### src/rtl/jtcop_bgrom_arb.sv
// Arbitrates one SDRAM read slot among three BAC06 tile-ROM requesters.
// Each requester keeps a one-entry tag+data buffer for its last fetched word.
module jtcop_bgrom_arb #(
  parameter int unsigned AW = 17,
  parameter int unsigned SW = 22,
  parameter logic [SW-1:0] BA0_OFFSET = 22'h00000,
  parameter logic [SW-1:0] BA1_OFFSET = 22'h20000,
  parameter logic [SW-1:0] BA2_OFFSET = 22'h40000
) (
  input  logic          clk,
  input  logic          rst,
  input  logic          b0_cs,
  input  logic [AW-1:0] b0_addr,
  output logic [31:0]   b0_data,
  output logic          b0_ok,
  input  logic          b1_cs,
  input  logic [AW-1:0] b1_addr,
  output logic [31:0]   b1_data,
  output logic          b1_ok,
  input  logic          b2_cs,
  input  logic [AW-1:0] b2_addr,
  output logic [31:0]   b2_data,
  output logic          b2_ok,
  output logic          sdram_cs,
  output logic [SW-1:0] sdram_addr,
  input  logic [31:0]   sdram_data,
  input  logic          sdram_ok
);

  typedef enum logic [1:0] {
    IDLE,
    WAIT,
    GAP
  } state_t;

  state_t        st;
  logic [1:0]    ptr;
  logic [1:0]    gnt;
  logic [AW-1:0] gaddr;
  logic [1:0]    pick;

  logic [2:0]    cs;
  logic [AW-1:0] addr [3];
  logic [2:0]    vld;
  logic [AW-1:0] tag  [3];
  logic [31:0]   dat  [3];
  logic [2:0]    hit;
  logic [2:0]    pend;
  logic [2:0]    ok;

  assign cs      = {b2_cs, b1_cs, b0_cs};
  assign addr[0] = b0_addr;
  assign addr[1] = b1_addr;
  assign addr[2] = b2_addr;

  assign b0_data = dat[0];
  assign b1_data = dat[1];
  assign b2_data = dat[2];
  assign b0_ok   = ok[0];
  assign b1_ok   = ok[1];
  assign b2_ok   = ok[2];

  function automatic logic [SW-1:0] base(input logic [1:0] n);
    unique case (n)
      2'd1:    return BA1_OFFSET;
      2'd2:    return BA2_OFFSET;
      default: return BA0_OFFSET;
    endcase
  endfunction

  function automatic logic [1:0] rr(input logic [1:0] p, input int k);
    int s;
    s = int'(p) + k;
    if (s >= 3) s = s - 3;
    return 2'(s);
  endfunction

  always_comb begin
    for (int i = 0; i < 3; i++) begin
      hit[i]  = vld[i] && (tag[i] == addr[i]);
      pend[i] = cs[i] && !hit[i];
    end
  end

  // scan from the farthest candidate back so the nearest pending one wins
  always_comb begin
    pick = ptr;
    for (int k = 2; k >= 0; k--) begin
      if (pend[rr(ptr, k)]) pick = rr(ptr, k);
    end
  end

  always_ff @(posedge clk) begin
    if (rst) begin
      st         <= IDLE;
      ptr        <= 2'd0;
      gnt        <= 2'd0;
      gaddr      <= '0;
      sdram_cs   <= 1'b0;
      sdram_addr <= '0;
      vld        <= 3'b000;
      for (int i = 0; i < 3; i++) begin
        tag[i] <= '0;
        dat[i] <= '0;
      end
    end else begin
      unique case (st)
        IDLE: begin
          if (|pend) begin
            gnt        <= pick;
            gaddr      <= addr[pick];
            sdram_addr <= SW'(addr[pick]) + base(pick);
            sdram_cs   <= 1'b1;
            st         <= WAIT;
          end
        end
        WAIT: begin
          if (sdram_ok) begin
            vld[gnt]  <= 1'b1;
            tag[gnt]  <= gaddr;
            dat[gnt]  <= sdram_data;
            sdram_cs  <= 1'b0;
            ptr       <= (gnt == 2'd2) ? 2'd0 : gnt + 2'd1;
            st        <= GAP;
          end
        end
        GAP: st <= IDLE;
        default: st <= IDLE;
      endcase
    end
  end

  always_ff @(posedge clk) begin
    if (rst) ok <= 3'b000;
    else     ok <= cs & hit;
  end

endmodule

### config.mk
export PLATFORM = ihp-sg13g2
export DESIGN_NAME = jtcop_bgrom_arb
export DESIGN_NICKNAME = d
export VERILOG_FILES = /design/src/rtl/jtcop_bgrom_arb.sv
export SDC_FILE = /design/constraint.sdc
export NUM_CORES = 1
export LEC_CHECK = 0
export ABC_CLOCK_PERIOD_IN_PS = 2580
export BUFFER_PORTS_ARGS = -buffer_cell sg13g2_buf_1
export CORE_UTILIZATION = 59
export DETAILED_ROUTE_END_ITERATION = 8
export GPL_ROUTABILITY_DRIVEN = 0
export PLACE_DENSITY = 0.88
export SLEW_MARGIN = 20
export SYNTH_ARGS = -nofsm -noshare
export SYNTH_HDL_FRONTEND = slang
export SYNTH_SLANG_ARGS = --single-unit
### constraint.sdc
create_clock -name clk -period 2.58 [get_ports clk]
set_clock_uncertainty 0.05 [all_clocks]
set_input_delay 0.129 -clock clk [delete_from_list [all_inputs] [get_ports clk]]
set_output_delay 0.129 -clock clk [all_outputs]
set_load 0.01 [all_outputs]
==> flow_summary.yaml, run 1 <==
sta:
  period_minus_slack_ns: 2.47
  setup_violations: 0
  drv_fanout: 1
  period_share_pct: 95.6
  fmax_mhz: 406
  fin_ws_ns: 0.115
  slew_viol_final: 0
  worst_slew_pin_slew_ns: 0.435
  setup_tns_ns: 0
  rsz0062_at_grt: "false"
  hold_viol: 0
  slew-limit-headroom_pct: 82.6
worst_setup_path:
  crit_required_ns: 2.77
  cp_data_arrival_time_ns: 2.65
  setup.worst_path.start_class: "primary input"
  cpLargestDelayFamily: "buffers and inverters"
  critPathSlowestCell: "dlygate4sd3_1"
  critPathMaxFanout: 6
  path_class: "in2reg"
  critPathCaptureType: "flop"
  path_cells: "dlygate4sd3_1, buf_1, xor2_1, nor4_2, nand3_1, o21ai_1, nand2_1, a221oi_1, buf_1, buf_2, mux2_1, dlygate4sd3_1, o21ai_1"
  slowest_delay_ns: 0.38
  r2r_setup_slack_ns: 0.13
  path_buf_inv: 5
yosys:
  synth_xor_xnor_area_share_pct: 4.84
  syn_area_um2: 15300
  synth_area_leaders: "dfrbpq_1, o21ai_1, nand2b_1"
  synth_warnings: 1
  postSynthCellCount: 892
  muxShareOfSynthArea_pct: 2.02
  synth_comb_area_leader: "simple AND/OR/NAND/NOR gates"
  synth_top_area_share_pct: 57.3
  synth_most_common_cell: "dfrbpq_1"
  synthFlopType: "dfrbpq_1"
  synth_compound_area_share_pct: 13.2
  synth_seq_cells: 179
  yosys.area_share.simple_pct: 15.5
  synth_cell_types: 32
  avgSynthCellArea_um2: 17.1
  synth_commonest_cells: "dfrbpq_1, o21ai_1, inv_1, nand2_1, nand2b_1"
  yosysSeqAreaShare_pct: 57.3
  synth_largest_area_cell: "dfrbpq_1"
status:
  status: "finished with violations"
  violations: "max-fanout violations"
drt:
  routed_wl_mm: 41.6
  drc: 0
  first_pass_iters: 5
  dr_total_vias: 8462
  postRouteAntennaNets: 0
  wl_per_cell_um: 29.0
  drtIter0Drc: 778
  viasPerCell: 5.90
die:
  tapCellCount: 0
  core_area_um2: 25500
  dieArea_um2: 38400
  die_x_um: 196
  die_y_um: 196
  ios: 211
  start_util_pct: 60.1
  num_rows: 42
global_route:
  overflow: 0
  grt_pass1_vias: 8153
  grt_pass1_wl_mm: 61.9
  grt_max_degree: 17
  grtUsageTotal_pct: 14.2
  grt_antenna_before_repair: 0
pwr:
  intPower_uw: 5940
  power_frac_seq_pct: 54.5
  leakage_uw: 0.450
  switchingPower_uw: 1250
  vdd_drop_max_mv: 8.95
  switching_share_pct: 17.4
  pwr-share-comb_pct: 6.9
  clkPwrFrac_pct: 38.6
  power_density_nw_per_um2: 343
clock_network:
  clockBufferDepth: 3
  cts_sinks: 179
  root_buffer: "buf_8"
  cts_tree: "built"
  clk_pin_slew_ns: 0.03
  clk_latency_ns: 0.37
  numCtsBuffers: 49
  h-tree-depth: 5
placed_design:
  place_hpwl_mm: 27.5
  dp_slack_ns: 0.443
  place_inst: 1298
  port_buffers: 207
final_layout:
  fin_nets: 1513
  antennaDiodeCount: 0
  area_delta_synth_final_pct: 37.2
  final_core_util_pct: 82.5
  fin_cells: 1435
  layout-drive-gt1-share_pct: 4.39
job:
  drv_cap: 0
worst_hold_path:
  hold_class: "in2reg"
-- cell usage in the layout, fill, tap and decap left out, drive strengths merged --
master	instances
dlygate4sd3	71
tielo	3
nand3	4
buf	340
xnor2	27
nor3	5
nand2b	107
a221oi	3
mux2	17
a21o	4
nor2	4
xor2	24
tiehi	179
and3	4
dfrbpq	179
inv	120
nand2	107
nor4	25
or3	1
a21oi	12
nand4	6
a22oi	66
or2	2
and2	3
o21ai	120
nor2b	2
-- layer usage --
metal   vias up  wire (µm)  share of wire [%]  GRT usage [%]
Metal3      568      16100                 39           19.0
Metal4        4       3960                9.5           1.50
Metal5        -         59               0.14              0
Metal2     3911      21500                 52           38.8
Metal1     3979          -                  -              -
-- area by class of cell --
type	count	area [µm²]
clock buffer	49	1500
fill	867	4460
clock inverter	13	70.8
tie	182	1320
sequential	179	8770
multi-input combinational	543	5450
timing repair buffer	362	3290
inverter	107	582
-- power groups by stage --
| stage | registers (µW) | logic [µW] | clock network (µW) |
|---|---|---|---|
| 2_1_floorplan | 3950 | 222 | 0 |
| 3_5_place_dp | 3960 | 385 | 0 |
| 4_1_cts | 3920 | 462 | 2750 |
| 6_report | 3920 | 494 | 2780 |
| 3_3_place_gp | 3950 | 376 | 0 |
| 5_1_grt | 3930 | 533 | 2890 |
-- stage by stage --
| step | hold slack (ns) | instance area (µm²) | total power, µW |
|---|---|---|---|
| 3_5_place_dp | 0.233 | 18200 | 4340 |
| 4_1_cts | 0.000478 | 20900 | 7140 |
| 2_1_floorplan | 0.175 | 16600 | 4170 |
| 6_report | 0.0274 | 21000 | 7200 |
| 3_3_place_gp | 0.233 | 18200 | 4330 |
| 5_1_grt | 0.0180 | 21000 | 7360 |
-- path summary, 6_finish.rpt --
kind | to | startpoint | cells after the start
setup reg to reg | gaddr[0]$_SDFFE_PP0P_ | tag[0][15]$_SDFFCE_PN0P_ | 12
hold reg to reg | sdram_addr[18]$_SDFFE_PP0P_ | sdram_addr[18]$_SDFFE_PP0P_ | 2
setup / recovery | gaddr[0]$_SDFFE_PP0P_ | b0_addr[9] | 13
hold / removal | gaddr[5]$_SDFFE_PP0P_ | b1_addr[5] | 4
-- flip-flops by register name (all words and copies together), names as in the netlist --
register / count
tag: 51
vld: 3
gnt: 2
ok: 3
sdram_addr: 3
st: 2
gaddr: 16
dat: 96
ptr: 2
sdram_cs: 1
-- worst reg2reg max path: stages, from the launching register on --
cell and delay, ns:
dfrbpq_1 0.20, xnor2_1 0.13, nand4_1 0.13, buf_4 0.12, or3_1 0.17, o21ai_1 0.18, nand2_1 0.10, a221oi_1 0.23
buf_1 0.20, buf_2 0.17, mux2_1 0.18, dlygate4sd3_1 0.38, o21ai_1 0.08
-- logic make-up after synthesis --
family	after synthesis
and+or+nand+nor	270
AOI/OAI and AO/OA	205
DFF	179
buffers and inverters	168
xor gates and xnor gates	51
muxes	17
other	2
-- what timing repair did --
action / 4_1_cts / 5_1_grt
hold endpoints to repair: 117 / 0
resized for setup: 0 / 3
setup buffers: 0 / 4
endpoints found under the setup margin: 0 / 12
hold buffers: 71 / 0
No activity file was read; power rests on OpenSTA's default activity.
==> inputs of run 2 (changes only) <==
--- a/config.mk
+++ b/config.mk
@@ -5,13 +5,14 @@
 export SDC_FILE = /design/constraint.sdc
 export NUM_CORES = 1
 export LEC_CHECK = 0
+export ABC_AREA = 1
 export ABC_CLOCK_PERIOD_IN_PS = 2580
 export BUFFER_PORTS_ARGS = -buffer_cell sg13g2_buf_1
 export CORE_UTILIZATION = 59
 export DETAILED_ROUTE_END_ITERATION = 8
 export GPL_ROUTABILITY_DRIVEN = 0
-export PLACE_DENSITY = 0.88
-export SLEW_MARGIN = 20
+export PLACE_DENSITY = 0.87
+export SLEW_MARGIN = 15
 export SYNTH_ARGS = -nofsm -noshare
 export SYNTH_HDL_FRONTEND = slang
 export SYNTH_SLANG_ARGS = --single-unit
==> run 2 against run 1 <==
  * Design area up 1.0%
  * Fmax rose by 9.5%
  * Via count rose by 7.8%
  * Clock power barely moved
  * Setup slack better by 0.21 ns
  * Sequential power about the same
  * Critical path depth increased by 3
  * Synthesized cell count up 18%
  * Non-clock buffer count fell by 49
  * The run still ends with max-fanout violations unresolved
  * Highest routed layer unchanged
==> flow_summary.yaml, run 2 <==
pwr:
  vdd_drop_max_mv: 2.72
  switching_share_pct: 18.9
  leakage_uw: 0.496
  pwr-share-comb_pct: 7.9
  power_frac_seq_pct: 53.8
  switchingPower_uw: 1380
  power_density_nw_per_um2: 344
  fin_total_pwr_uw: 7310
  clkPwrFrac_pct: 38.2
  intPower_uw: 5930
drt:
  postRouteAntennaNets: 0
  wl_per_cell_um: 28.4
  first_pass_iters: 5
  routed_wl_mm: 44.4
  metal2_length_mm: 22.0
  dr_total_vias: 9123
  drc: 0
  viasPerCell: 5.85
  wl_metal3_mm: 18.3
  drtIter0Drc: 785
  wl_metal4_mm: 4.02
job:
  drv_cap: 0
yosys:
  synthFlopType: "dfrbpq_1"
  syn_area_um2: 16200
  postSynthCellCount: 1054
  avgSynthCellArea_um2: 15.4
  synth_commonest_cells: "nand2_1, o21ai_1, dfrbpq_1"
  synth_warnings: 1
  synth_most_common_cell: "nand2_1"
  synth_cell_types: 32
  synth_seq_cells: 179
  yosysSeqAreaShare_pct: 54.1
  synth_largest_area_cell: "dfrbpq_1"
  synth_top_area_share_pct: 54.1
  synth_area_leaders: "dfrbpq_1, o21ai_1, nand2_1"
worst_setup_path:
  critPathMaxFanout: 8
  path_class: "reg2reg"
  r2r_setup_slack_ns: 0.33
  setup.worst_path.start_class: "flop"
  r2r-start: "tag[2][9]$_SDFFCE_PN0P_"
  crit_start: "tag[2][9]$_SDFFCE_PN0P_"
  cp_data_arrival_time_ns: 2.45
  ff2ff_path_depth: 16
  crit_required_ns: 2.78
  critPathCaptureType: "flop"
  timing.rr.end: "sdram_addr[16]$_SDFFE_PP0P_"
  critical_path.endpoint: "sdram_addr[16]$_SDFFE_PP0P_"
sta:
  period_share_pct: 87.2
  slew_viol_final: 0
  setup_violations: 0
  drv_fanout: 1
  period_minus_slack_ns: 2.25
  rsz0062_at_grt: "false"
  slew-limit-headroom_pct: 83.2
  setup_tns_ns: 0
  fmax_mhz: 444
  worst_slew_pin_slew_ns: 0.421
  hold_viol: 0
worst_hold_path:
  hold_class: "in2reg"
clock_network:
  numCtsBuffers: 49
  clk_latency_ns: 0.37
  clk_pin_slew_ns: 0.03
  cts_sinks: 179
  cts_tree: "built"
  h-tree-depth: 5
  clockBufferDepth: 3
  root_buffer: "buf_8"
final_layout:
  largest_register_ffs: 96
  regArea_um2: 8770
  multi_input_area_um2: 6140
  reg_top3: "dat (96), tag (51), gaddr (16)"
  layout-drive-gt1-share_pct: 9.17
  area_delta_synth_final_pct: 30.9
  top_register: "dat"
  final.fill_count: 1079
  final_core_util_pct: 79.0
  mostFrequentLayoutCells: "buf_1, nand2_1, o21ai_1"
  antennaDiodeCount: 0
  fin_nets: 1638
  layout_commonest_cell: "buf_1"
die:
  die_x_um: 201
  dieArea_um2: 40300
  core_area_um2: 26800
  start_util_pct: 60.4
  tapCellCount: 0
  num_rows: 43
  ios: 211
  die_y_um: 201
global_route:
  grt_pass1_wl_mm: 65.9
  grt_max_degree: 17
  grt_pass1_vias: 9021
  overflow: 0
  grtUsageTotal_pct: 14.7
  grt_antenna_before_repair: 0
placed_design:
  place_hpwl_mm: 32.0
  port_buffers: 207
status:
  violations: "max-fanout violations"
  status: "finished with violations"
run 2: cell types whose count changed after synthesis, sizes merged, moves of 4 or more:
cell / before / now
nor4: 25 / 4
nand2: 107 / 243
a21o: 4 / 0
a22oi: 66 / 5
xor2: 24 / 9
nor3: 5 / 15
nor2: 4 / 128
o21ai: 120 / 203
xnor2: 27 / 22
nand3: 4 / 26
nand2b: 107 / 10
inv: 107 / 129
buf: 61 / 49
mux2: 17 / 0
run 2: area by class of cell:
| type | instances | share of cell area, % |
|---|---|---|
| Timing Repair Buffer | 313 | 12.5 |
| Clock inverter | 13 | 0.334 |
| Multi-Input combinational cell | 695 | 28.9 |
| Sequential cell | 179 | 41.3 |
| Clock buffer | 49 | 7.09 |
| Inverter | 129 | 3.60 |
| Tie cell | 182 | 6.23 |
run 2: cell families after synthesis:
family	Yosys count	synth area share [%]
compound gates	223	12.6
xor+xnor	31	2.78
buf+inv	178	7.92
flops	179	54.1
other cells	2	0.0896
simple gates	441	22.5
run 2: worst min-delay path by stage:
| stage | startpoint | endpoint | cells after the start |
|---|---|---|---|
| 3_5_place_dp | dat[2][23]$_SDFFCE_PN0P_ | dat[2][23]$_SDFFCE_PN0P_ | 2 |
| 4_1_cts | b2_addr[7] | gaddr[7]$_SDFFE_PP0P_ | 5 |
| 2_1_floorplan | rst | st[1]$_SDFFE_PP0P_ | 1 |
| 3_3_place_gp | dat[0][5]$_SDFFCE_PN0P_ | dat[0][5]$_SDFFCE_PN0P_ | 2 |
| 5_1_grt | b1_cs | ok[1]$_SDFF_PP0_ | 3 |
| 6_report | b1_cs | ok[1]$_SDFF_PP0_ | 3 |
run 2: what timing repair did:
item	4_1_cts	5_1_grt
hold endpoints to repair	103	0
setup buffers	0	0
resized for setup	0	0
hold buffers	40	0
run 2: power groups by stage:
stage / Clock, µW / Combinational (µW) / Sequential [µW]
floorplan: 0 / 325 / 3960
global placement: 0 / 502 / 3960
detailed placement: 0 / 512 / 3960
CTS: 2780 / 556 / 3930
global route: 2920 / 634 / 3940
finish: 2790 / 581 / 3930
run 2: worst max-delay path, stage by stage (launching register included):
cell	delay, ns
dfrbpq_1	0.19
xor2_1	0.21
nor2_1	0.10
nand3_1	0.06
nor2_1	0.04
nand2_1	0.08
nand2_1	0.11
nand3_1	0.06
nand2b_1	0.10
buf_1	0.16
nor3_2	0.27
buf_1	0.19
buf_1	0.20
o21ai_1	0.08
nor2_1	0.11
nor2_2	0.07
nor2_2	0.05
run 2: stage by stage:
stage / cell area (µm²) / instances / setup slack [ns] / hold slack [ns]
detailed placement: 19000 / 1458 / 0.440 / 0.229
global route: 21200 / 1560 / 0.191 / 0.0181
finish: 21200 / 1560 / 0.329 / 0.0237
global placement: 19000 / 1458 / 0.529 / 0.226
floorplan: 17500 / 1234 / 1.08 / 0.152
CTS: 21200 / 1560 / 0.406 / 0.0117
run 2: routing by layer:
metal   up-vias  part of all wire, %  global-route usage [%]
Metal1     4314                    -                       -
Metal2     4217                   50                    37.9
Metal3      584                   41                    21.3
Metal4        8                  9.1                    1.52
Metal5        -                 0.11                       0
==> inputs of run 3 (changes only) <==
--- a/config.mk
+++ b/config.mk
@@ -11,6 +11,7 @@
 export CORE_UTILIZATION = 59
 export DETAILED_ROUTE_END_ITERATION = 8
 export GPL_ROUTABILITY_DRIVEN = 0
+export MAX_ROUTING_LAYER = Metal4
 export PLACE_DENSITY = 0.87
 export SLEW_MARGIN = 15
 export SYNTH_ARGS = -nofsm -noshare
==> run 3 against run 2 <==
  * First-iteration DRC count is 0.13% lower
  * Clock-buffer cell count stayed put
  * The run still ends with max-fanout violations unresolved
  * Global-route usage is 5.6 points higher
  * Total power hardly changed
  * Combinational power hardly changed
  * Critical endpoint unchanged
  * Routed wire length hardly changed
  * Clock power hardly changed
  * Highest routed layer is now Metal4
  * Die area stayed put
  * Register-to-register slack hardly changed
  * Hold slack better by 0.011 ns
  * Design area stayed put
  * Sequential power hardly changed
==> flow_summary.yaml, run 3 (synthesized netlist as in run 2, its figures left out) <==
drt:
  wl_per_cell_um: 28.4
  viasPerCell: 5.82
  routed_wl_mm: 44.4
  drc: 0
  dr_total_vias: 9082
  postRouteAntennaNets: 0
  drtIter0Drc: 784
  first_pass_iters: 5
sta:
  period_minus_slack_ns: 2.24
  hold_viol: 0
  drv_fanout: 1
  slew_viol_final: 0
  rsz0062_at_grt: "false"
  slew-limit-headroom_pct: 83.9
  fmax_mhz: 446
  setup_violations: 0
  worst_slew_pin_slew_ns: 0.405
  setup_tns_ns: 0
  fin_ws_ns: 0.337
  period_share_pct: 87.0
placed_design:
  dp_slack_ns: 0.440
  port_buffers: 207
  postPlaceCellArea_um2: 19000
  place_hpwl_mm: 32.0
worst_setup_path:
  critical_path.endpoint: "sdram_addr[16]$_SDFFE_PP0P_"
  crit_required_ns: 2.78
  cp_data_arrival_time_ns: 2.44
  setup.worst_path.start_class: "flop"
  timing.rr.end: "sdram_addr[16]$_SDFFE_PP0P_"
  crit_start: "tag[2][9]$_SDFFCE_PN0P_"
  path_class: "reg2reg"
  ff2ff_path_depth: 16
  r2r_setup_slack_ns: 0.34
  critPathCaptureType: "flop"
  critPathMaxFanout: 8
  r2r-start: "tag[2][9]$_SDFFCE_PN0P_"
die:
  tapCellCount: 0
  start_util_pct: 60.4
  die_y_um: 201
  dieArea_um2: 40300
  ios: 211
  num_rows: 43
  die_x_um: 201
  core_area_um2: 26800
status:
  violations: "max-fanout violations"
  status: "finished with violations"
clock_network:
  cts_sinks: 179
  numCtsBuffers: 49
  cts_resized: 0
  root_buffer: "buf_8"
  clockBufferDepth: 3
  clk_pin_slew_ns: 0.03
  h-tree-depth: 5
  clk_latency_ns: 0.37
  cts_tree: "built"
final_layout:
  antennaDiodeCount: 0
  final.fill_count: 1079
  layout-drive-gt1-share_pct: 9.17
  final_core_util_pct: 79.0
  mostFrequentLayoutCells: "buf_1, nand2_1, o21ai_1"
  fin_nets: 1638
  reg_top3: "dat (96), tag (51), gaddr (16)"
  final_area_um2: 21200
  top_register: "dat"
  layout_commonest_cell: "buf_1"
  largest_register_ffs: 96
  area_delta_synth_final_pct: 30.9
pwr:
  power_density_nw_per_um2: 345
  fin_total_pwr_uw: 7310
  vdd_drop_max_mv: 2.73
  leakage_uw: 0.496
job:
  drv_cap: 0
global_route:
  grt_pass1_vias: 9105
  grt_max_degree: 17
  grtUsageTotal_pct: 20.3
  grt_antenna_before_repair: 0
  grt_pass1_wl_mm: 66.0
  overflow: 0
worst_hold_path:
  hold_class: "in2reg"
  whs_path_depth: 5
run 3: cell counts in the layout (fill, tap and decap cells not counted):
Identical to the previous run, type by type.
run 3: worst min-delay path by stage:
stage                             startpoint                        to
floorplan                                rst        st[1]$_SDFFE_PP0P_
global placement     dat[0][5]$_SDFFCE_PN0P_   dat[0][5]$_SDFFCE_PN0P_
detailed placement  dat[2][23]$_SDFFCE_PN0P_  dat[2][23]$_SDFFCE_PN0P_
CTS                               b2_addr[7]     gaddr[7]$_SDFFE_PP0P_
global route                           b1_cs          ok[1]$_SDFF_PP0_
finish                           b2_addr[15]    gaddr[15]$_SDFFE_PP0P_
run 3: stage by stage:
step | hold slack, ns | std cells
detailed placement | 0.229 | 1458
finish | 0.0348 | 1560
global route | 0.0151 | 1560
CTS | 0.0117 | 1560
global placement | 0.226 | 1458
floorplan | 0.152 | 1234
run 3: cell type report:
| cell class | instances | area (µm²) | area share, % |
|---|---|---|---|
| Tie cell | 182 | 1320 | 6.23 |
| Multi-Input combinational cell | 695 | 6140 | 28.9 |
| Sequential cell | 179 | 8770 | 41.3 |
| Inverter | 129 | 764 | 3.60 |
| Clock buffer | 49 | 1500 | 7.09 |
| Timing Repair Buffer | 313 | 2640 | 12.5 |
| Clock inverter | 13 | 70.8 | 0.334 |
run 3: worst max-delay path, cell delays in order (launching register included):
cell      delay (ns)
dfrbpq_1        0.19
xor2_1          0.20
nor2_1          0.10
nand3_1         0.06
nor2_1          0.04
nand2_1         0.08
nand2_1         0.11
nand3_1         0.06
nand2b_1        0.10
buf_1           0.16
nor3_2          0.26
buf_1           0.19
buf_1           0.20
o21ai_1         0.08
nor2_1          0.11
nor2_2          0.07
nor2_2          0.05
run 3: repair_timing:
action	4_1_cts	5_1_grt
hold endpoints to repair	103	0
setup buffers	0	0
hold buffers	40	0
run 3: report_power, final:
group          switching, µW  internal [µW]
clock network            941           1860
logic                    390            190
registers               49.6           3880
run 3: routing by layer:
layer | vias to the layer above | global-route usage [%] | routed length [µm]
Metal1 | 4309 | - | -
Metal2 | 4203 | 37.8 | 22200
Metal5 | - | - | 0
Metal3 | 570 | 21.4 | 18100
Metal4 | 0 | 1.56 | 3990
